**src/rtl/pipe_reg_chain.sv**
```systemverilog
// Parametrised pipeline register chain: WIDTH-bit payload plus valid through DEPTH stages,
// with per-stage stall (upstream back-pressure), per-stage flush and bubble insertion.

module pipe_reg_stage #(
   parameter int               WIDTH      = 32,
   parameter logic [WIDTH-1:0] RESET_VAL  = '0,
   parameter logic [WIDTH-1:0] BUBBLE_VAL = '0
) (
   input  logic             clk,
   input  logic             rst,
   input  logic             flush_i,
   input  logic             hold_i,
   input  logic             up_hold_i,
   input  logic [WIDTH-1:0] data_i,
   input  logic             valid_i,
   output logic [WIDTH-1:0] data_o,
   output logic             valid_o
);

   logic [WIDTH-1:0] data_q, data_d;
   logic             valid_q, valid_d;

   // Flush beats hold; a free stage behind a frozen upstream takes a bubble.
   always_comb begin
      data_d  = data_q;
      valid_d = valid_q;
      if (flush_i) begin
         data_d  = BUBBLE_VAL;
         valid_d = 1'b0;
      end else if (hold_i) begin
         data_d  = data_q;
         valid_d = valid_q;
      end else if (up_hold_i) begin
         data_d  = BUBBLE_VAL;
         valid_d = 1'b0;
      end else begin
         data_d  = data_i;
         valid_d = valid_i;
      end
   end

   always_ff @(posedge clk or posedge rst) begin
      if (rst) begin
         data_q  <= RESET_VAL;
         valid_q <= 1'b0;
      end else begin
         data_q  <= data_d;
         valid_q <= valid_d;
      end
   end

   assign data_o  = data_q;
   assign valid_o = valid_q;

endmodule

module pipe_reg_chain #(
   parameter int               WIDTH      = 32,
   parameter int               DEPTH      = 3,
   parameter logic [WIDTH-1:0] RESET_VAL  = '0,
   parameter logic [WIDTH-1:0] BUBBLE_VAL = '0
) (
   input  logic                   clk,
   input  logic                   rst,
   input  logic                   in_valid,
   input  logic [WIDTH-1:0]       in_data,
   output logic                   in_ready,
   input  logic [DEPTH-1:0]       stall,
   input  logic [DEPTH-1:0]       flush,
   output logic [DEPTH*WIDTH-1:0] stage_data,
   output logic [DEPTH-1:0]       stage_valid,
   output logic [WIDTH-1:0]       out_data,
   output logic                   out_valid
);

   // Index 0 is the chain input; index i+1 is the register of stage i.
   logic [DEPTH:0][WIDTH-1:0] dat_pipe;
   logic [DEPTH:0]            vld_pipe;
   logic [DEPTH-1:0]          hold;

   assign dat_pipe[0] = in_data;
   assign vld_pipe[0] = in_valid;

   genvar i;
   for (i = 0; i < DEPTH; i++) begin : g_stage
      logic up_hold;

      // A stall anywhere downstream freezes this stage too.
      assign hold[i] = |stall[DEPTH-1:i];

      if (i == 0) begin : g_head
         assign up_hold = 1'b0;
      end else begin : g_body
         assign up_hold = hold[i-1];
      end

      pipe_reg_stage #(
         .WIDTH      (WIDTH),
         .RESET_VAL  (RESET_VAL),
         .BUBBLE_VAL (BUBBLE_VAL)
      ) u_stage (
         .clk       (clk),
         .rst       (rst),
         .flush_i   (flush[i]),
         .hold_i    (hold[i]),
         .up_hold_i (up_hold),
         .data_i    (dat_pipe[i]),
         .valid_i   (vld_pipe[i]),
         .data_o    (dat_pipe[i+1]),
         .valid_o   (vld_pipe[i+1])
      );
   end

   assign in_ready    = ~hold[0];
   assign stage_data  = dat_pipe[DEPTH:1];
   assign stage_valid = vld_pipe[DEPTH:1];
   assign out_data    = dat_pipe[DEPTH];
   assign out_valid   = vld_pipe[DEPTH];

endmodule

```
**config.mk**
```make
export PLATFORM = ihp-sg13g2
export DESIGN_NAME = pipe_reg_chain
export DESIGN_NICKNAME = d
export VERILOG_FILES = /design/src/rtl/pipe_reg_chain.sv
export SDC_FILE = /design/constraint.sdc
export NUM_CORES = 1
export LEC_CHECK = 0
export BUFFER_PORTS_ARGS = -buffer_cell sg13g2_buf_2
export CAP_MARGIN = 30
export CORE_AREA = 18 18 161 164
export CTS_CLUSTER_SIZE = 6
export DETAILED_ROUTE_END_ITERATION = 10
export DIE_AREA = 0 0 179 182
export GPL_TIMING_DRIVEN = 0
export PLACE_DENSITY = 0.71
export RECOVER_POWER = 100
export SETUP_SLACK_MARGIN = 0.4
export SYNTH_ARGS = -nofsm -noshare
export SYNTH_HDL_FRONTEND = slang
export SYNTH_HIERARCHICAL = 1
export SYNTH_SLANG_ARGS = --single-unit
```
**constraint.sdc**
```tcl
create_clock -name clk -period 1.45 [get_ports clk]
set_clock_uncertainty 0.05 [all_clocks]
set_input_delay 0.0725 -clock clk [delete_from_list [all_inputs] [get_ports clk]]
set_output_delay 0.0725 -clock clk [all_outputs]
set_load 0.005 [all_outputs]
```
**ihp-sg13g2_excerpts/config.mk**
```make
# Some lines of ihp-sg13g2/config.mk
# The design's config.mk overrides what is set with ?=.
export DONT_USE_CELLS += \
sg13g2_lgcp_1 \
sg13g2_sighold \
sg13g2_slgcp_1 \
sg13g2_dfrbp_2
export IO_PLACER_V ?= Metal2
export IO_PLACER_H ?= Metal3
export CORE_MARGIN ?= 17.5
export PLACE_DENSITY ?= 0.65
export MIN_ROUTING_LAYER    ?= Metal2
export MAX_ROUTING_LAYER    ?= Metal5
```
**ihp-sg13g2_excerpts/tech.lef**
```lef
# Some lines of ihp-sg13g2/lef/sg13g2_tech.lef
LAYER Metal2
  TYPE ROUTING ;
  DIRECTION VERTICAL ;
  PITCH 0.48 ;
  WIDTH 0.20 ;
END Metal2
LAYER Metal3
  TYPE ROUTING ;
  DIRECTION HORIZONTAL ;
  PITCH 0.42 ;
  WIDTH 0.20 ;
END Metal3
LAYER Metal4
  TYPE ROUTING ;
  DIRECTION VERTICAL ;
  PITCH 0.48 ;
  WIDTH 0.20 ;
END Metal4
LAYER Metal5
  TYPE ROUTING ;
  DIRECTION HORIZONTAL ;
  PITCH 0.42 ;
  WIDTH 0.20 ;
END Metal5
# Some lines of ihp-sg13g2/lef/sg13g2_stdcell.lef
SITE CoreSite
  CLASS CORE ;
  SIZE 0.48 BY 3.78 ;
END CoreSite
```
**ihp-sg13g2_excerpts/setRC.tcl**
```tcl
# Some lines of ihp-sg13g2/setRC.tcl
# kohm/um and pF/um, for estimates until the routed wires are extracted.
set_layer_rc -layer Metal2 -resistance 2.53519E-03 -capacitance 1.69121E-04
set_layer_rc -layer Metal3 -resistance 1.54329E-03 -capacitance 1.82832E-04
set_layer_rc -layer Metal4 -resistance 6.31424E-04 -capacitance 1.66454E-04
set_layer_rc -layer Metal5 -resistance 6.84051E-04 -capacitance 8.57431E-05
set_wire_rc -signal -resistance 2.07259E-03 -capacitance 1.73072E-04
set_wire_rc -clock -resistance 2.48603E-03 -capacitance 1.44812E-04
```
**ihp-sg13g2_excerpts/cells.lib**
```liberty
/* Excerpt of the cell library that the flow read, with its values unchanged. Cells: for some kinds
   of gate, the type with the most instances after synthesis (run 1). It also covers part of the
   worst setup path after layout (run 1). Delay tables are given for some arcs of that path, cut to
   the rows and columns near its slews and loads. Of an arc's conditions, only those that set its
   delay on the path are kept. Everything else is left out. */
/* ihp-sg13g2/lib/sg13g2_stdcell_typ_1p20V_25C.lib */
library (sg13g2_stdcell_typ_1p20V_25C) {
  delay_model : table_lookup;
  capacitive_load_unit (1,pf);
  leakage_power_unit : "1pW";
  time_unit : "1ns";
  voltage_unit : "1V";
  nom_temperature : 25;
  nom_voltage : 1.2;
  operating_conditions (sg13g2_stdcell_typ_1p20V_25C) {
    process : 1;
    temperature : 25;
    voltage : 1.2;
  }
  lu_table_template (TIMING_DELAY_7x7ds1) {
    variable_1 : input_net_transition;
    variable_2 : total_output_net_capacitance;
  }
  cell (sg13g2_buf_1) {
    area : 7.2576;
    cell_leakage_power : 110.317;
    pin (X) {
      direction : "output";
      function : "A";
      timing () {
        related_pin : "A";
        timing_sense : positive_unate;
        timing_type : combinational;
        cell_rise (TIMING_DELAY_7x7ds1) {
          index_1 ("0.0186, 0.0966, 0.174");
          index_2 ("0.001, 0.0234, 0.039, 0.0648");
          values ( \
            "0.0497009, 0.115315, 0.158891, 0.230819", \
            "0.0829743, 0.149228, 0.192875, 0.26469", \
            "0.103788, 0.170779, 0.214343, 0.286279" \
          );
        }
      }
    }
    pin (A) {
      direction : "input";
      capacitance : 0.00226339;
      rise_capacitance : 0.00229273;
      fall_capacitance : 0.00223405;
    }
  }
  cell (sg13g2_dfrbpq_1) {
    area : 48.9888;
    cell_leakage_power : 510.516;
    pin (Q) {
      direction : "output";
      function : "IQ";
    }
    pin (CLK) {
      direction : "input";
      capacitance : 0.00276968;
      rise_capacitance : 0.00296935;
      fall_capacitance : 0.00253673;
    }
    pin (D) {
      direction : "input";
      capacitance : 0.00141962;
      rise_capacitance : 0.00140953;
      fall_capacitance : 0.00142972;
    }
    pin (RESET_B) {
      direction : "input";
      capacitance : 0.00508666;
      rise_capacitance : 0.00509659;
      fall_capacitance : 0.00507838;
    }
    ff (IQ,IQN) {
      clear : "RESET_B'";
      clocked_on : "CLK";
      next_state : "D";
    }
  }
  cell (sg13g2_nand3b_1) {
    area : 12.7008;
    cell_leakage_power : 134.524;
    pin (Y) {
      direction : "output";
      function : "!(!A_N*B*C)";
      timing () {
        related_pin : "B";
        timing_sense : negative_unate;
        timing_type : combinational;
        cell_fall (TIMING_DELAY_7x7ds1) {
          index_1 ("0.0186, 0.0966, 0.174, 0.3294");
          index_2 ("0.001, 0.0234, 0.039");
          values ( \
            "0.0562315, 0.19242, 0.285745", \
            "0.0810279, 0.225939, 0.319727", \
            "0.0980159, 0.25704, 0.352557", \
            "0.121287, 0.31072, 0.413477" \
          );
        }
      }
    }
    pin (A_N) {
      direction : "input";
      capacitance : 0.00222256;
      rise_capacitance : 0.00225252;
      fall_capacitance : 0.00219259;
    }
    pin (B) {
      direction : "input";
      capacitance : 0.00297309;
      rise_capacitance : 0.00307879;
      fall_capacitance : 0.00286738;
    }
    pin (C) {
      direction : "input";
      capacitance : 0.00298984;
      rise_capacitance : 0.00311115;
      fall_capacitance : 0.00286853;
    }
  }
  cell (sg13g2_o21ai_1) {
    area : 9.072;
    cell_leakage_power : 126.64;
    pin (Y) {
      direction : "output";
      function : "!((A1+A2)*B1)";
      timing () {
        related_pin : "B1";
        timing_sense : negative_unate;
        timing_type : combinational;
        when : "(!A1 * A2)";
        cell_rise (TIMING_DELAY_7x7ds1) {
          index_1 ("0.0966, 0.174");
          index_2 ("0.001, 0.0234, 0.039");
          values ( \
            "0.049992, 0.147256, 0.200681", \
            "0.0625123, 0.18345, 0.241251" \
          );
        }
      }
    }
    pin (A1) {
      direction : "input";
      capacitance : 0.00337155;
      rise_capacitance : 0.00346418;
      fall_capacitance : 0.00327892;
    }
    pin (A2) {
      direction : "input";
      capacitance : 0.0033406;
      rise_capacitance : 0.00352754;
      fall_capacitance : 0.00315366;
    }
    pin (B1) {
      direction : "input";
      capacitance : 0.00320963;
      rise_capacitance : 0.00329962;
      fall_capacitance : 0.00311964;
    }
  }
  cell (sg13g2_or3_1) {
    area : 12.7008;
    pin (X) {
      direction : "output";
      function : "(A+B+C)";
      timing () {
        related_pin : "B";
        timing_sense : positive_unate;
        timing_type : combinational;
        cell_rise (TIMING_DELAY_7x7ds1) {
          index_1 ("0.0966, 0.174");
          index_2 ("0.001, 0.0234, 0.039");
          values ( \
            "0.100845, 0.168181, 0.211721", \
            "0.126526, 0.195142, 0.23864" \
          );
        }
      }
    }
    pin (A) {
      direction : "input";
      capacitance : 0.00259423;
      rise_capacitance : 0.00260481;
      fall_capacitance : 0.00258366;
    }
    pin (B) {
      direction : "input";
      capacitance : 0.00252763;
      rise_capacitance : 0.00256438;
      fall_capacitance : 0.00249088;
    }
    pin (C) {
      direction : "input";
      capacitance : 0.00240308;
      rise_capacitance : 0.00249939;
      fall_capacitance : 0.00230678;
    }
  }
}
```
# Use of the excerpt's cells after synthesis (run 1)
[synth_cell_usage]
columns = ["cell_type", "n", "area_um2"]
rows = [
  ["dfrbpq_1", 99, 4849.9],
  ["nand3b_1", 99, 1257.4],
  ["o21ai_1", 99, 898.1],
  ["buf_1", 48, 348.4],
  ["or3_1", 1, 12.7],
  ["types not in the excerpt (9)", 135, 1627.5],
  ["total", 481, 8994.0],
]

# Cell delays on the worst setup path of the routed design (run 1)
# Extracted parasitics: loads include the wires, and delays are computed at the effective capacitance, not at the whole load.
[layout_launch]
kind = "input -> register"
port_arrival_ns = 0.0725
[layout_path_arcs]
columns = ["cell_type", "pins", "edge_in_out", "wire_delay_in_ns", "input_transition_ns", "load_cap_pF", "arc_delay_ns"]
rows = [
  ["buf_1", "A -> X", "rise -> rise", 0.0002, 0.0003, 0.0394, 0.1518],
  ["or3_1", "B -> X", "rise -> rise", 0.0007, 0.1656, 0.0163, 0.1703],
  ["buf_1", "A -> X", "rise -> rise", 0.0001, 0.0763, 0.0126, 0.1083],
  ["buf_1", "A -> X", "rise -> rise", 0.0000, 0.0603, 0.0378, 0.1733],
  ["buf_2", "A -> X", "rise -> rise", 0.0001, 0.1592, 0.0153, 0.1356],
  ["buf_1", "A -> X", "rise -> rise", 0.0001, 0.0462, 0.0357, 0.1614],
  ["nand3b_1", "B -> Y", "rise -> fall", 0.0006, 0.1509, 0.0106, 0.1595],
  ["o21ai_1", "B1 -> Y", "fall -> rise", 0.0002, 0.1215, 0.0079, 0.0865],
]
[layout_path_end]
arrival_ns = 1.2213
required_time_ns = 1.5528
slack_ns = 0.3314

==> results.cfg, run 1 <==
[routing]
via_per_inst = 5.61
wire_per_inst_um = 28.1
drtAntennaViolNets = 0
drt_iter0_markers = 263
drc = 0
dr.pass1.iters = 4
num_vias = 4343
finalWirelength_um = 21700

[worst_setup_path]
r2r_end = g_stage[0].u_stage/data_o[27]$_DFFE_PP0P_
max_stage_delay_ns = 0.17
cpLargestDelayFamily = buffers and inverters
critical_path_arrival_ns = 1.22
critical_path_class = input port to register
slowest_stage = or3_1
worstSetupStartpointType = input port
r2r_setup_slack_ns = 0.84
path_buf_inv = 5
reg2reg_depth = 2
crit_required_ns = 1.55
crit_fanout = 8
rr_startpoint = g_stage[0].u_stage/data_o[27]$_DFFE_PP0P_
path_common_cell = buf_1
crit_chain = buf_1, or3_1, buf_1, buf_1, buf_2, buf_1, nand3b_1, o21ai_1
end_kind = register

[synth]
synth_cells = 481
yosysTopAreaCellShare_pct = 53.9
synthTopCellsByArea = dfrbpq_1 54%, nand3b_1 14%, nand2b_1 10%
syn_area_per_cell_um2 = 18.7
seq_area_frac_synth_pct = 53.9
ys_ff_latch = 99
yosysWarnings = 6
synthTopCellsByCount = 99 x dfrbpq_1, 99 x nand2b_1, 99 x nand3b_1, 99 x o21ai_1, 48 x buf_1
synthFlopType = dfrbpq_1
synth.distinct_cells = 14
synth_fp_nets = 522
yosysTopAreaCell = dfrbpq_1
syn_area_mm2 = 0.00899

[outcome]
status = finished with violations
violations = max-fanout violations

[worst_hold_path]
hp-start = stall[2]
hp-class = input port to register
hold_path_end = g_stage[2].u_stage/data_o[3]$_DFFE_PP0P_
holdPathStages = 4

[clock_network]
clk_pin_slew_ns = 0.03
cts_tree = built
cts_buffer_depth = 2
cts_inserted_buffers = 17
cts_setup_buffers = 0
htreeDepth = 4
clk_latency_ns = 0.30
cts_sinks = 99
clockRootBuffer = buf_8

[global_routing]
overflow = 0
grt.total_usage_pct = 8.95
grt_pass1_wl_um = 33000
grt_max_degree = 17
grt_pass1_vias = 4618
antenna_found_initial = 0

[timing]
slew_headroom_pct = 90.2
fin_tns_setup_ns = 0
drv_fanout = 1
finalMaxSlewViolations = 0
tightest_slew_ns = 0.246
timing.hold.ws_ns = 0.154
period_minus_slack_ns = 1.12
hold_viol_final = 0
rsz0062_at_grt = false
period_share_pct = 77.1
fmax_mhz = 894
setup_viol = 0

[placement]
place_congestion = 0.548
io_buffers = 173
dp_hpwl_um = 17200

[floorplan]
die_area_mm2 = 0.0326
coreArea_mm2 = 0.0205
fp.dieH_um = 182
fp-row-count = 38
start_util_pct = 43.9
ios = 174
die_w_um = 179
n_tap_cell = 0

[final_layout]
fin_nets = 804
syn_to_final_growth_pct = 30.6
antennaDiodeCount = 0
final_layout_size_suffix_gt1_share_pct = 8.40

[power]
pwr_density_cell_mw_per_mm2 = 563
p_leak_nw = 617
vdd_drop_max_mv = 20.7

[run]
maxCapViolCount = 0
cells by family (layout without fill, tap and decap cells):
group,Yosys count,count (layout),share of synthesized area (%)
simple gates,204,204,24.6
compound gates,99,99,9.99
flops,99,99,53.9
buf+inv,78,371,11.4
other cells,1,1,0.0807
sequential cells by signal (all words and copies together) (netlist names):
| signal | cells |
|---|---|
| g_stage.u_stage/valid_o | 3 |
| g_stage.u_stage/data_o | 96 |
how the worst max path moves through the flow:
stage	startpoint	to	slack [ns]	cells after the start
2_1_floorplan	rst	g_stage[0].u_stage/data_o[0]$_DFFE_PP0P_	0.55	1
3_5_place_dp	stall[2]	g_stage[0].u_stage/data_o[8]$_DFFE_PP0P_	0.16	8
6_report	stall[2]	g_stage[0].u_stage/valid_o$_DFFE_PP0P_	0.33	8
5_1_grt	stall[2]	g_stage[0].u_stage/valid_o$_DFFE_PP0P_	0.22	8
4_1_cts	flush[1]	g_stage[1].u_stage/data_o[23]$_DFFE_PP0P_	0.44	7
3_3_place_gp	rst	g_stage[2].u_stage/data_o[26]$_DFFE_PP0P_	0.25	2
worst register-to-register path: stages (launching register included):
cell and delay [ns]:
dfrbpq_1 0.22, nand3b_1 0.11, o21ai_1 0.08
through the flow:
stage | std cells | area (um2) | worst slack [ns] | util [%] | power [mW]
6_report | 774 | 11700 | 0.331 | 57.4 | 6.62
5_1_grt | 774 | 11700 | 0.221 | 57.4 | 6.78
4_1_cts | 774 | 12400 | 0.438 | 60.4 | 6.69
3_5_place_dp | 708 | 11000 | 0.157 | 53.5 | 4.13
3_3_place_gp | 654 | 10600 | 0.250 | 51.6 | 4.09
2_1_floorplan | 481 | 8990 | 0.548 | - | 4.00
area by class of cell:
class | count | area (um2)
buffer | 75 | 635
clock buffer | 17 | 749
clock inverter | 13 | 70.8
fill | 1143 | 8730
inverter | 3 | 16.3
multi-input combinational | 303 | 3110
sequential | 99 | 4850
tie | 1 | 7.26
timing repair buffer | 263 | 2300
power breakdown:
group / total (mW) / internal [mW] / switching [mW]
sequential: 3.73 / 3.72 / 0.0102
combinational: 0.388 / 0.218 / 0.170
clock: 2.50 / 1.68 / 0.821
total: 6.62 / 5.61 / 1.00
cells in the final DEF (no fill, tap or decap), drive strengths merged:
cell type      n
buf          319
dfrbpq        99
dlygate4sd3   36
inv           16
nand2b        99
nand3b        99
nor3           1
o21ai         99
or2            4
or3            1
tielo          1
metal layers:
layer	vias up	track usage (%)	wire length, um
Metal1	2255	-	-
Metal3	66	13.3	9340
Metal4	0	0.108	358
Metal2	2022	23.3	12000
Metal5	-	0	0
what timing repair did:
item,4_1_cts,5_1_grt
setup endpoints to repair,0,19
hold endpoints to repair,37,0
hold buffers,36,0
gates resized for setup,0,7
No activity file was read; power rests on OpenSTA's default activity.
==> run 2, diff against run 1 <==
PLACE_DENSITY = 0.74   (was 0.71)
clock period = 1 ns   (was 1.45 ns; I/O delays follow)
==> run 2 against run 1 <==
The flow still finishes with violations (max-fanout violations). Routed wire length grew 23%. Register-to-register slack worse by 0.61 ns. Flip-flop and latch count did not move. Non-clock buffer count grew 129. Clock-buffer cell count stayed put. Cell area rose by 24%. Highest routed layer unchanged.
==> results.cfg, run 2 (synthesis results as in run 1) <==
[floorplan]
start_util_pct = 43.9
die_area_mm2 = 0.0326
n_tap_cell = 0
coreArea_mm2 = 0.0205
die_w_um = 179
fp-row-count = 38
fp.dieH_um = 182
ios = 174

[power]
clock_power_share_pct = 36.9
vdd_drop_max_mv = 22.0
power.switching_mw = 1.54
p_leak_nw = 519
pwr_density_cell_mw_per_mm2 = 681
p_comb_share_pct = 8.4
netSwitchingFraction_pct = 15.5
p_int_mw = 8.36
finalPower_mw = 9.89
p_seq_share_pct = 54.7

[timing]
hold_viol_final = 0
drv_fanout = 1
setup_viol = 0
slew_headroom_pct = 88.9
period_share_pct = 89.0
period_minus_slack_ns = 0.890
fmax_mhz = 1120
rsz0062_at_grt = true
tightest_slew_ns = 0.278
finalMaxSlewViolations = 0

[worst_hold_path]
hp-class = input port to register
holdPathStages = 4

[routing]
drt_iter0_markers = 334
drc = 0
topRoutingLayerUsed = Metal4
wl_metal2_um = 14900
wire_per_inst_um = 29.7
dr.pass1.iters = 4
finalWirelength_um = 26800
via_per_inst = 5.65
drtAntennaViolNets = 0
routed-wl-metal4_um = 1100
num_vias = 5104
metal3_length_um = 10900

[worst_setup_path]
worstSetupStartpointType = input port
crit_fanout = 8
critical_path_arrival_ns = 1.00
crit_required_ns = 1.11
reg2reg_depth = 3
end_kind = register
critical_path_class = input port to register

[clock_network]
htreeDepth = 4
clk_pin_slew_ns = 0.03
cts_tree = built
clockRootBuffer = buf_8
clk_latency_ns = 0.30
cts_sinks = 99
cts_inserted_buffers = 17
cts_buffer_depth = 2

[global_routing]
overflow = 0
grt.total_usage_pct = 10.3
grt_pass1_vias = 5113
antenna_found_initial = 0
grt_max_degree = 17
grt_pass1_wl_um = 37800

[outcome]
violations = max-fanout violations
status = finished with violations

[run]
maxCapViolCount = 0

[final_layout]
fin_nets = 933
largest_register_ffs = 96
stdcell_area_mm2 = 0.0145
final_common_cell = buf_1
final_cell_mix = 251 x buf_1, 111 x buf_2, 99 x nand2b_1, 99 x nand3b_1, 99 x o21ai_1
antennaDiodeCount = 0
syn_to_final_growth_pct = 61.4
final_layout_size_suffix_gt1_share_pct = 25.0

[placement]
place_area_mm2 = 0.0110
dp_hpwl_um = 17200
place_congestion = 0.550
io_buffers = 173
[run 2: power groups by stage]
stage                     clock network, mW  logic (mW)  registers [mW]
after floorplan                           0       0.356            5.45
after global placement                    0       0.489            5.46
after detailed placement                  0       0.548            5.46
after CTS                              3.68       0.817            5.42
after global routing                   3.85       0.879            5.41
final                                  3.65       0.834            5.41
[run 2: routing by layer]
metal	vias up	global-route usage, %
Metal5	-	0
Metal1	2537	-
Metal3	165	15.4
Metal4	0	0
Metal2	2402	26.9
[run 2: stage by stage]
step / setup WS (ns) / hold slack, ns / util, % / cells / setup TNS (ns)
6_report: 0.110 / 0.0424 / 70.9 / 903 / 0
3_5_place_dp: -0.365 / 0.179 / 53.8 / 705 / -20.60
2_1_floorplan: 0.234 / 0.0761 / - / 481 / 0
4_1_cts: 0.243 / -0.0340 / 70.7 / 878 / 0
5_1_grt: 0.0898 / 0.0483 / 70.9 / 903 / 0
3_3_place_gp: 0.0618 / 0.177 / 52.0 / 654 / 0
[run 2: timing repair]
item,CTS,global route
hold buffers,36,0
setup endpoints to repair,273,255
hold endpoints to repair,41,0
setup buffers,107,23
pin swaps,8,25
resized for setup,227,54
[run 2: final timing paths]
path | slack (ns) | startpoint | end
min in group asynchronous | 0.14 | rst | g_stage[2].u_stage/data_o[30]$_DFFE_PP0P_
min reg2reg | 0.26 | g_stage[2].u_stage/data_o[10]$_DFFE_PP0P_ | g_stage[2].u_stage/data_o[10]$_DFFE_PP0P_
max reg2reg | 0.23 | g_stage[0].u_stage/data_o[26]$_DFFE_PP0P_ | g_stage[0].u_stage/data_o[26]$_DFFE_PP0P_
max | 0.11 | stall[1] | g_stage[0].u_stage/data_o[26]$_DFFE_PP0P_
max in group asynchronous | 0.13 | rst | g_stage[1].u_stage/data_o[14]$_DFFE_PP0P_
min | 0.04 | flush[2] | g_stage[2].u_stage/data_o[25]$_DFFE_PP0P_
[run 2: critical path: stages]
cell,delay (ns)
buf_16,0.05
or3_1,0.10
buf_1,0.13
buf_16,0.10
buf_16,0.07
buf_1,0.12
buf_16,0.10
buf_16,0.07
nand3b_1,0.14
o21ai_1,0.08
[run 2: cell type report]
class	count	area, um2
fill	945	5960
sequential	99	4900
timing repair buffer	392	4560
multi-input combinational	303	3110
buffer	75	1100
clock buffer	17	749
clock inverter	13	70.8
inverter	3	20.0
tie	1	7.26
==> run 3, diff against run 2 <==
HOLD_SLACK_MARGIN = 0.06   (was unset)
==> run 3 against run 2 <==
Register-to-register slack about the same. Combinational power up 2.5%. Clock power about the same. The flow finishes with violations (negative hold slack, max-fanout violations). Critical path depth unchanged. Flip-flop and latch count unchanged. Routed wire length up 1.2%. Cell area up 1.0%. First-iteration DRC count up 12%. Power up 0.49%. Hold slack worse by 0.066 ns. Sequential power about the same.
==> results.cfg, run 3 (synthesis results as in run 1) <==
[power]
clock_power_share_pct = 36.9
power.switching_mw = 1.56
netSwitchingFraction_pct = 15.7
pwr_density_cell_mw_per_mm2 = 678
p_leak_nw = 521
p_comb_share_pct = 8.6
p_seq_share_pct = 54.5
finalPower_mw = 9.94
p_int_mw = 8.38
vdd_drop_max_mv = 72.2

[timing]
drv_fanout = 1
setup_ws_ns = 0.117
period_share_pct = 88.3
rsz0062_at_grt = true
fin_tns_setup_ns = 0
finalMaxSlewViolations = 0
tightest_slew_ns = 0.277
fmax_mhz = 1130
slew_headroom_pct = 89.0
timing.hold.ws_ns = -0.0240
setup_viol = 0
hold_viol_final = 3
period_minus_slack_ns = 0.883

[clock_network]
cts_inserted_buffers = 17
clk_latency_ns = 0.30
htreeDepth = 4
clockRootBuffer = buf_8
cts_buffer_depth = 2
cts_tree = built
cts_sinks = 99
clk_pin_slew_ns = 0.03

[worst_setup_path]
critical_path_arrival_ns = 0.99
end_kind = register
setup.worst_path.start = stall[1]
crit_required_ns = 1.11
crit_fanout = 8
r2r_end = g_stage[0].u_stage/data_o[26]$_DFFE_PP0P_
worstSetupStartpointType = input port
rr_startpoint = g_stage[0].u_stage/data_o[26]$_DFFE_PP0P_
r2r_setup_slack_ns = 0.24
crit_path_end = g_stage[0].u_stage/data_o[26]$_DFFE_PP0P_
reg2reg_depth = 3
critical_path_class = input port to register

[placement]
place_area_mm2 = 0.0110
dp_slack_ns = -0.365
dp_hpwl_um = 17200
place_congestion = 0.550
dp.cells = 705
io_buffers = 173

[outcome]
violations = negative hold slack, max-fanout violations
status = finished with violations

[final_layout]
syn_to_final_growth_pct = 63.1
fin_nets = 936
stdcell_area_mm2 = 0.0147
final_common_cell = buf_1
final_cell_mix = 238 x buf_1, 124 x buf_2, 99 x nand2b_1, 99 x nand3b_1, 99 x o21ai_1
final_layout_size_suffix_gt1_share_pct = 30.5
antennaDiodeCount = 0
final_cells = 906
largest_register_ffs = 96
final_core_utilization_pct = 71.6

[floorplan]
coreArea_mm2 = 0.0205
start_util_pct = 43.9
fp.dieH_um = 182
die_w_um = 179
n_tap_cell = 0
fp-row-count = 38
ios = 174
die_area_mm2 = 0.0326

[global_routing]
grt_pass1_vias = 5039
grt_max_degree = 17
overflow = 0
antenna_found_initial = 0
grt.total_usage_pct = 10.3
grt_pass1_wl_um = 37500

[routing]
drt_iter0_markers = 375
drc = 0
drtAntennaViolNets = 0
num_vias = 5074
via_per_inst = 5.60
wire_per_inst_um = 30.0
finalWirelength_um = 27100
dr.pass1.iters = 4

[run]
maxCapViolCount = 0

[worst_hold_path]
hp-class = input port to register
run 3: layout make-up:
cell class / instances / area, um2
Fill cell: 894 / 5810
Inverter: 3 / 20.0
Buffer: 75 / 1160
Sequential cell: 99 / 4960
Clock buffer: 17 / 749
Clock inverter: 13 / 70.8
Tie cell: 1 / 7.26
Multi-Input combinational cell: 303 / 3110
Timing Repair Buffer: 395 / 4590
run 3: worst min-delay path by stage:
stage	to	slack [ns]	depth (start not counted)	startpoint
floorplan	in_ready	0.08	1	stall[0]
global placement	g_stage[0].u_stage/data_o[26]$_DFFE_PP0P_	0.18	3	in_data[26]
detailed placement	g_stage[0].u_stage/data_o[11]$_DFFE_PP0P_	0.18	3	in_data[11]
CTS	g_stage[2].u_stage/data_o[4]$_DFFE_PP0P_	-0.04	3	flush[2]
global route	g_stage[1].u_stage/data_o[6]$_DFFE_PP0P_	-0.02	3	flush[1]
finish	g_stage[1].u_stage/data_o[6]$_DFFE_PP0P_	-0.02	3	flush[1]
run 3: repair_timing:
item                       4_1_cts  5_1_grt
hold buffers                    33        6
pin swaps                        8       29
setup endpoints to repair      273      255
hold endpoints to repair        53       19
setup buffers                  107       23
gates resized for setup        227       50
run 3: critical path, stage by stage:
cell      delay, ns
buf_16         0.05
or3_1          0.10
buf_1          0.13
buf_16         0.10
buf_16         0.07
buf_1          0.12
buf_16         0.10
buf_16         0.07
nand3b_1       0.13
o21ai_1        0.08
run 3: layer usage:
| metal | track usage (%) | vias up | wire length (um) |
|---|---|---|---|
| Metal1 | - | 2537 | - |
| Metal2 | 27.0 | 2353 | 15100 |
| Metal3 | 15.2 | 180 | 10700 |
| Metal4 | 0 | 4 | 1360 |
| Metal5 | 0 | - | 8 |
run 3: power groups by stage:
stage          clock network [mW]  registers, mW  logic [mW]
5_1_grt                      3.86           5.41       0.900
6_report                     3.67           5.42       0.855
2_1_floorplan                   0           5.45       0.356
3_5_place_dp                    0           5.46       0.548
4_1_cts                      3.68           5.42       0.810
3_3_place_gp                    0           5.46       0.489
